==> src/rtl/div_pkg.sv <==
// div_pkg: shared types and constants for the sequential restoring divider
//   state_t       - divider FSM states
//   DEFAULT_WIDTH - default operand/result width
//   CNT_W         - step counter width for the default width
package div_pkg;
    typedef enum logic [1:0] {IDLE, RUN, DONE} state_t;
    localparam int DEFAULT_WIDTH = 8;
    localparam int CNT_W = $clog2(DEFAULT_WIDTH);
endpackage

==> src/rtl/seq_divide_cell_if.sv <==
// seq_divide_cell_if: start/busy/done handshake between ALU sequencer and divider
//   master (sequencer): drives start, dividend, divisor; observes results
//   slave  (divider)  : observes request; drives busy, done, quotient, remainder, div_by_zero
interface seq_divide_cell_if
    import div_pkg::*;
#(
    parameter int WIDTH = DEFAULT_WIDTH
);
    logic             start;
    logic [WIDTH-1:0] dividend;
    logic [WIDTH-1:0] divisor;
    logic             busy;
    logic             done;
    logic [WIDTH-1:0] quotient;
    logic [WIDTH-1:0] remainder;
    logic             div_by_zero;

    modport master (
        output start, dividend, divisor,
        input  busy, done, quotient, remainder, div_by_zero
    );

    modport slave (
        input  start, dividend, divisor,
        output busy, done, quotient, remainder, div_by_zero
    );
endinterface

==> src/rtl/div_step.sv <==
// div_step: one combinational restoring-division step
//   rem_in  - current partial remainder (always < divisor)
//   bit_in  - next dividend bit shifted into the trial value
//   divisor - denominator
//   rem_out - new partial remainder
//   q_bit   - quotient bit produced by this step
(* keep_hierarchy = "yes" *)
module div_step
    import div_pkg::*;
#(
    parameter int WIDTH = DEFAULT_WIDTH
) (
    input  logic [WIDTH-1:0] rem_in,
    input  logic             bit_in,
    input  logic [WIDTH-1:0] divisor,
    output logic [WIDTH-1:0] rem_out,
    output logic             q_bit
);
    logic [WIDTH:0] trial;

    // trial is one bit wider so the compare never overflows; the result
    // is below the divisor and therefore fits back into WIDTH bits
    always_comb begin
        trial   = {rem_in, bit_in};
        q_bit   = trial >= {1'b0, divisor};
        rem_out = WIDTH'(q_bit ? trial - {1'b0, divisor} : trial);
    end
endmodule

==> src/rtl/seq_divide_cell.sv <==
// seq_divide_cell: multi-cycle unsigned restoring divider, one quotient bit per cycle
//   clk - clock, rising edge
//   rst - synchronous active-high reset
//   bus - slave side of seq_divide_cell_if (start/operands in, busy/done/results out)
module seq_divide_cell
    import div_pkg::*;
#(
    parameter int WIDTH = DEFAULT_WIDTH
) (
    input logic              clk,
    input logic              rst,
    seq_divide_cell_if.slave bus
);
    localparam int CW = $clog2(WIDTH);

    state_t           state, state_nxt;
    logic [CW-1:0]    cnt;
    logic [WIDTH-1:0] prem;
    logic [WIDTH-1:0] sreg;
    logic [WIDTH-1:0] dvs;
    logic [WIDTH-1:0] q;
    logic [WIDTH-1:0] r;
    logic             dbz;
    logic [WIDTH-1:0] rem_nxt;
    logic             q_bit;
    logic             accept;
    logic             last;

    div_step #(.WIDTH(WIDTH)) u_step (
        .rem_in  (prem),
        .bit_in  (sreg[WIDTH-1]),
        .divisor (dvs),
        .rem_out (rem_nxt),
        .q_bit   (q_bit)
    );

    // DONE accepts a new start just like IDLE, giving back-to-back operation
    always_comb begin
        accept    = state != RUN && bus.start;
        last      = cnt == CW'(WIDTH - 1);
        state_nxt = accept ? (bus.divisor == '0 ? DONE : RUN)
                  : state == RUN ? (last ? DONE : RUN)
                  : IDLE;
    end

    // the shift register starts as the dividend and fills with quotient bits
    always_ff @(posedge clk) begin
        if (rst) begin
            state <= IDLE;
            cnt   <= '0;
            prem  <= '0;
            sreg  <= '0;
            dvs   <= '0;
            q     <= '0;
            r     <= '0;
            dbz   <= 1'b0;
        end else begin
            state <= state_nxt;
            if (accept) begin
                dvs  <= bus.divisor;
                sreg <= bus.dividend;
                prem <= '0;
                cnt  <= '0;
                dbz  <= bus.divisor == '0;
                if (bus.divisor == '0) begin
                    q <= '1;
                    r <= bus.dividend;
                end
            end else if (state == RUN) begin
                prem <= rem_nxt;
                sreg <= {sreg[WIDTH-2:0], q_bit};
                cnt  <= cnt + 1'b1;
                if (last) begin
                    q <= {sreg[WIDTH-2:0], q_bit};
                    r <= rem_nxt;
                end
            end
        end
    end

    assign bus.busy        = state == RUN;
    assign bus.done        = state == DONE;
    assign bus.quotient    = q;
    assign bus.remainder   = r;
    assign bus.div_by_zero = dbz;
endmodule
==> src/flat_wrapper.sv <==
// flat-port wrapper written by rule: the top's interface ports become plain ports
module seq_divide_cell_flat import div_pkg::*;
#(
    parameter int WIDTH = DEFAULT_WIDTH
)
  (clk, rst, bus_start, bus_dividend, bus_divisor, bus_busy, bus_done, bus_quotient, bus_remainder, bus_div_by_zero);
  seq_divide_cell_if #(.WIDTH(WIDTH)) bus_i ();
  input logic clk;
  input logic rst;
  input wire logic [$bits(bus_i.start)-1:0] bus_start;
  input wire logic [$bits(bus_i.dividend)-1:0] bus_dividend;
  input wire logic [$bits(bus_i.divisor)-1:0] bus_divisor;
  output wire logic [$bits(bus_i.busy)-1:0] bus_busy;
  output wire logic [$bits(bus_i.done)-1:0] bus_done;
  output wire logic [$bits(bus_i.quotient)-1:0] bus_quotient;
  output wire logic [$bits(bus_i.remainder)-1:0] bus_remainder;
  output wire logic [$bits(bus_i.div_by_zero)-1:0] bus_div_by_zero;
  assign bus_i.start = bus_start;
  assign bus_i.dividend = bus_dividend;
  assign bus_i.divisor = bus_divisor;
  assign bus_busy = bus_i.busy;
  assign bus_done = bus_i.done;
  assign bus_quotient = bus_i.quotient;
  assign bus_remainder = bus_i.remainder;
  assign bus_div_by_zero = bus_i.div_by_zero;
  seq_divide_cell #(.WIDTH(WIDTH)) u_core (.clk(clk), .rst(rst), .bus(bus_i));
endmodule
==> config.mk <==
export PLATFORM = ihp-sg13g2
export DESIGN_NAME = seq_divide_cell_flat
export DESIGN_NICKNAME = d
export VERILOG_FILES = /design/src/rtl/div_pkg.sv /design/src/rtl/seq_divide_cell_if.sv /design/src/rtl/div_step.sv /design/src/rtl/seq_divide_cell.sv /design/src/flat_wrapper.sv
export SDC_FILE = /design/constraint.sdc
export NUM_CORES = 1
export LEC_CHECK = 0
export BUFFER_PORTS_ARGS = -buffer_cell sg13g2_buf_2
export CAP_MARGIN = 20
export CORE_MARGIN = 20
export CORE_UTILIZATION = 58
export DETAILED_ROUTE_END_ITERATION = 6
export PLACE_DENSITY = 0.79
export SYNTH_ARGS = -nofsm -noshare
export SYNTH_HDL_FRONTEND = slang
export SYNTH_SLANG_ARGS = --single-unit
export TNS_END_PERCENT = 1
==> constraint.sdc <==
create_clock -name clk -period 1.6 [get_ports clk]
set_input_delay 0.32 -clock clk [delete_from_list [all_inputs] [get_ports clk]]
set_output_delay 0.32 -clock clk [all_outputs]
set_load 0.01 [all_outputs]
After elaboration in Yosys (flattened, before gate mapping)
Cells that the tools add are included.

Add/subtract/negate cells: 2. Order comparisons: 1. Eq/ne operators: 5. Multiplexer cells: 15. Reduce and logical (&&, ||, !) cells: 6.

Operators with widths (number): 8-bit two-way mux (11); 9-bit by 8-bit greater-or-equal comparator with 1-bit output (1); 8-bit zero test (1); 2-bit two-way mux (4); 8-bit subtractor (1); 2-bit nonzero test (2); 3-bit by 1-bit adder with 3-bit output (second input constant) (1); 3-bit == test (second input constant) (1); 3-bit AND reduction (1); 2-bit by 1-bit == test with 1-bit output (second input constant) (1); 2-bit == test (second input constant) (1); 2-bit by 1-bit != test with 1-bit output (second input constant) (1); 2-bit != test (second input constant) (1); 2-bit OR reduction (1); 1-bit logical AND (1).

Register bits after elaboration: 46. Input bits: 19. Output and inout bits: 19. Logic and storage cells: 37.

Longest topological paths before layout
Word-level depth: 5. Mapped depth: 10.

Hierarchy
Netlist, hierarchy kept.

Modules (own cells, without submodules): seq_divide_cell_flat (instances 1, cells each 224, area an instance 3935.4 um^2, seq. area each 2253.5 um^2); div_step (instances 1, cells each 77, area an instance 789.2 um^2, seq. area each 0.0 um^2).

Worst setup path after synthesis
OpenSTA, ideal clock, no wires.

Path type: reg-to-reg. Start: reg u_core.dvs[0]. End: reg u_core.r[5] (netlist: u_core.bus.remainder[5]). Setup time: 138 ps. Arrival time: 1348 ps. Required time: 1462 ps. Setup slack: 114 ps. Stages on the path, launching flop included: 10. Path buffers: 0. Clock period less this slack: 1486 ps. Path through: dfrbpq_1 -> nor2b_2 -> a221oi_1 -> or4_2 -> a21oi_1 -> nor4_2 -> nand3_1 -> xnor2_1 -> o21ai_1 -> a221oi_1.

Cells in the longest elaborated chain, start to end: 5. Elaborated cells between the ends (all ways): 6.

RTL lines: from (decl) (line seq_divide_cell.sv:20) `logic [WIDTH-1:0] dvs;`; from (signal assigned) (line seq_divide_cell.sv:60) `dvs <= bus.divisor;`; 9-bit by 8-bit greater-or-equal comparator with 1-bit output (line div_step.sv:25) `q_bit = trial >= {1'b0, divisor};`; named net u_core.q_bit (line seq_divide_cell.sv:25) `logic q_bit;`; 8-bit two-way mux (line div_step.sv:26) `rem_out = WIDTH'(q_bit ? trial - {1'b0, divisor} : trial);`; named net u_core.rem_nxt[5] (line seq_divide_cell.sv:24) `logic [WIDTH-1:0] rem_nxt;`; 8-bit two-way mux (line seq_divide_cell.sv:73) `if (last) begin`; 8-bit two-way mux (line seq_divide_cell.sv:69) `end else if (state == RUN) begin`; 8-bit two-way mux (line seq_divide_cell.sv:59) `if (accept) begin`; to (signal assigned) (line seq_divide_cell.sv:67) `r <= bus.dividend;`; to (signal assigned) (line seq_divide_cell.sv:75) `r <= rem_nxt;`; to (decl) (line seq_divide_cell.sv:22) `logic [WIDTH-1:0] r;`.

The timed path passes the listed nets, and every way through them passes these cells. The select of a mux whose other input is x is not followed. A chain may end at the register's enable or synchronous reset.

Worst setup path in the final report
Start: reg u_core.dvs[0]. End: reg u_core.r[4] (netlist: u_core.bus.remainder[4]).

Same word-level chain as after synthesis.

==> impl_metrics.csv <==
group,metric,value,unit
sta,drv_fanout,0,
yosys,syn_avg_cell_area,15.7,sq um
worst_setup_path,timing.rr.start,"u_core.dvs[0]",
final_layout,final_cell_mix,"tiehi, nand2_1, buf_2, dfrbpq_1, buf_1",
worst_setup_path,cp_data_required_time,1690,ps
route,drtIter0Drc,177,
worst_setup_path,arrival,1690,ps
route,wirelength,8910,um
floorplan,nWellTaps,0,
floorplan,die-width,130,um
sta,slew_headroom,91.2,%
worst_setup_path,critical_path.startpoint_type,"flop",
sta,setup_viol,0,
sta,fin_ws,7.28,ps
sta,timing.setup.tns,0,ps
worst_hold_path,min_path_cells,2,
final_layout,multiInputGateArea,2160,sq um
worst_setup_path,path_max_fanout,6,
clocking,clkLatencyLatePin,230,ps
floorplan,num_rows,23,
worst_setup_path,r2r_cells,11,
floorplan,io_pins,38,
floorplan,die_y,130,um
clocking,cts.sinks,46,
worst_hold_path,worst_hold_path.endpoint,"u_core.sreg[3]",
route,metal3WireLength,3700,um
grt,overflow,0,
yosys,ys_ff_latch,46,
sta,period_needed,1590,ps
final_layout,final_core_util,73.4,%
grt,track_usage,7.35,%
worst_hold_path,min_from,"rst",
final_layout,final_common_cell,"tiehi",
clocking,cts_max_path_buffers,2,
route,drt-metal2-wl,4870,um
floorplan,core,7800,sq um
sta,fmax,628,MHz
clocking,numCtsBuffers,9,
worst_setup_path,cp_slowest_cell,"dfrbpq_2",
route,drc,0,
final_layout,areaGrowthSynthToFinish,21.2,%
yosys,ys_warn_count,2,
clocking,cts.htree.levels,3,
place,port_buffers,37,
sta,grt_setup_unrepaired,"true",
final_layout,drive_above_1_share,17.8,%
final_layout,antenna_cells,0,
sta,fin_crit_sh,99.5,%
yosys,synthesis.instances,301,
worst_setup_path,r2r_end,"u_core.bus.remainder[4]",
yosys,yosysSeqAreaShare,47.7,%
floorplan,start_util,60.5,%
grt,grt_pass1_vias,2429,
outcome,status,"complete, no violations",
route,wl_metal4,330,um
worst_setup_path,critPathMaxStageDelay,210,ps
worst_setup_path,crit_path_frequent_cell,"a221oi_1",
clocking,clk_pin_slew,40,ps
route,vias,2387,
final_layout,fillers,383,
yosys,synth_area,4720,sq um
grt,antenna_found_initial,0,
worst_setup_path,r2r_slack,7,ps
sta,drv_slew,0,
worst_setup_path,path_cells,"nor2b_2 -> a221oi_1 -> or4_2 -> a21oi_2 -> nor4_2 -> buf_2 -> buf_1 -> nand2_2 -> xnor2_1 -> o21ai_1 -> a221oi_1",
worst_setup_path,worstSetupPathType,"reg -> reg",
final_layout,ff_latch_area,2260,sq um
clocking,tritoncts,"built",
clocking,root_buffer,"buf_4",
power_and_ir_drop,powerDensity,422,nW/um^2
place,dp_hpwl,7050,um
route,first_pass_iters,4,
route,wl_per_cell,21.2,um
floorplan,die_area,17000,sq um
route,drtAntennaViolNets,0,
run,cap_violations,0,
sta,max_slew.worst_pin.slew,220,ps
worst_setup_path,cp-end-kind,"flop",
yosys,synthFlopType,"dfrbpq_1",
sta,final_hold_viol_count,0,
route,vias_per_cell,5.67,
power_and_ir_drop,vdd_ir_drop_max,8.46,mV
power_and_ir_drop,p_leak,153,nW
grt,grt_max_degree,9,
place,gp_congestion,0.498,
yosys,yosysUniqueCellTypes,32,
place,pre_cts_ws,-64.4,ps
sta,fin_worst_skew,4.90,ps
final_layout,layout.nets,440,
worst_hold_path,hp-class,"in -> reg",
grt,grt_pass1_wl,14300,um
==> worst max-delay path by stage <==
stage / startpoint / end / slack, ps / cells after the start
after floorplan: u_core.dvs[0] / u_core.bus.remainder[5] / 110 / 9
after global placement: u_core.sreg[7] / u_core.bus.remainder[6] / -8 / 9
after detailed placement: u_core.sreg[7] / u_core.bus.remainder[1] / -60 / 10
after CTS: u_core.sreg[7] / u_core.bus.remainder[5] / -20 / 10
after global routing: u_core.dvs[0] / u_core.bus.remainder[5] / -120 / 10
final: u_core.dvs[0] / u_core.bus.remainder[4] / 7 / 11
==> power breakdown <==
group	internal, mW	total (mW)	switching, mW
Clock	0.210	0.458	0.248
Sequential	1.60	1.62	0.0203
Combinational	0.139	0.334	0.194
Total	1.95	2.42	0.462
==> cell usage after synthesis, drive strengths merged (2+ instances only) <==
| library cell | count | area (sq um) |
|---|---|---|
| mux2 | 3 | 54.4 |
| nor3 | 11 | 99.8 |
| inv | 27 | 160 |
| nand2b | 8 | 78.0 |
| nand3 | 4 | 36.3 |
| a221oi | 23 | 334 |
| buf | 17 | 178 |
| dfrbpq | 46 | 2250 |
| o21ai | 17 | 154 |
| xnor2 | 12 | 174 |
| and3 | 2 | 25.4 |
| nor2 | 24 | 181 |
| xor2 | 3 | 43.5 |
| a21oi | 29 | 269 |
| nand3b | 9 | 114 |
| nor4 | 3 | 65.3 |
| nor2b | 7 | 70.8 |
| nand2 | 50 | 363 |
==> sequential cells by signal, summed over array words and instances (netlist names) <==
| signal | count |
|---|---|
| u_core.cnt | 3 |
| u_core.bus.remainder | 8 |
| u_core.bus.div_by_zero | 1 |
| u_core.prem | 8 |
| u_core.state | 2 |
| u_core.bus.quotient | 8 |
| u_core.sreg | 8 |
| u_core.dvs | 8 |
==> area by class of cell <==
| class | count | area share (%) |
|---|---|---|
| flip-flops and latches | 46 | 39.5 |
| multi-input cells | 210 | 37.8 |
| repair buffers | 81 | 11.6 |
| inverters | 27 | 2.79 |
| clock buffers | 9 | 2.28 |
| clock inverters | 2 | 0.190 |
| tie cells | 46 | 5.83 |
==> critical path, delay by kind of cell (launching register included) <==
family	cells	cell delay (ps)
buf+inv	2	240
simple gates	4	460
xor+xnor	1	90
flops	1	210
compound gates	4	450
==> kinds of logic (layout without fill, tap and decap cells) <==
kind of cell | Yosys count | in the layout | synth area share [%]
other | 1 | 46 | 0.154
DFF | 46 | 46 | 47.7
buffers and inverters | 44 | 119 | 7.14
muxes | 3 | 3 | 1.15
and+or+nand+nor | 121 | 121 | 22.7
xor gates and xnor gates | 15 | 15 | 4.61
AOI/OAI and AO/OA | 71 | 71 | 16.5
==> per-layer routing <==
| layer | global-route usage, % | part of all wire [%] |
|---|---|---|
| Metal2 | 19.7 | 55 |
| Metal3 | 10.9 | 42 |
| Metal5 | 0 | 0 |
| Metal4 | 0 | 3.7 |
==> what timing repair did <==
item	4_1_cts	5_1_grt
resized for setup	8	6
hold buffers	0	0
pin swaps	20	9
hold endpoints to repair	0	0
setup buffers	10	3
setup endpoints to repair	7	16
==> metrics by stage <==
| step | cell area (sq um) | std cells | hold slack (ps) | power [mW] |
|---|---|---|---|---|
| after global placement | 5440 | 397 | 295 | 1.93 |
| after floorplan | 5050 | 346 | 277 | 1.86 |
| after detailed placement | 5440 | 397 | 296 | 1.94 |
| after global routing | 5720 | 421 | 242 | 2.51 |
| final | 5720 | 421 | 266 | 2.42 |
| after CTS | 5680 | 418 | 250 | 2.42 |
Note: power is estimated with default switching activity, not from simulation.
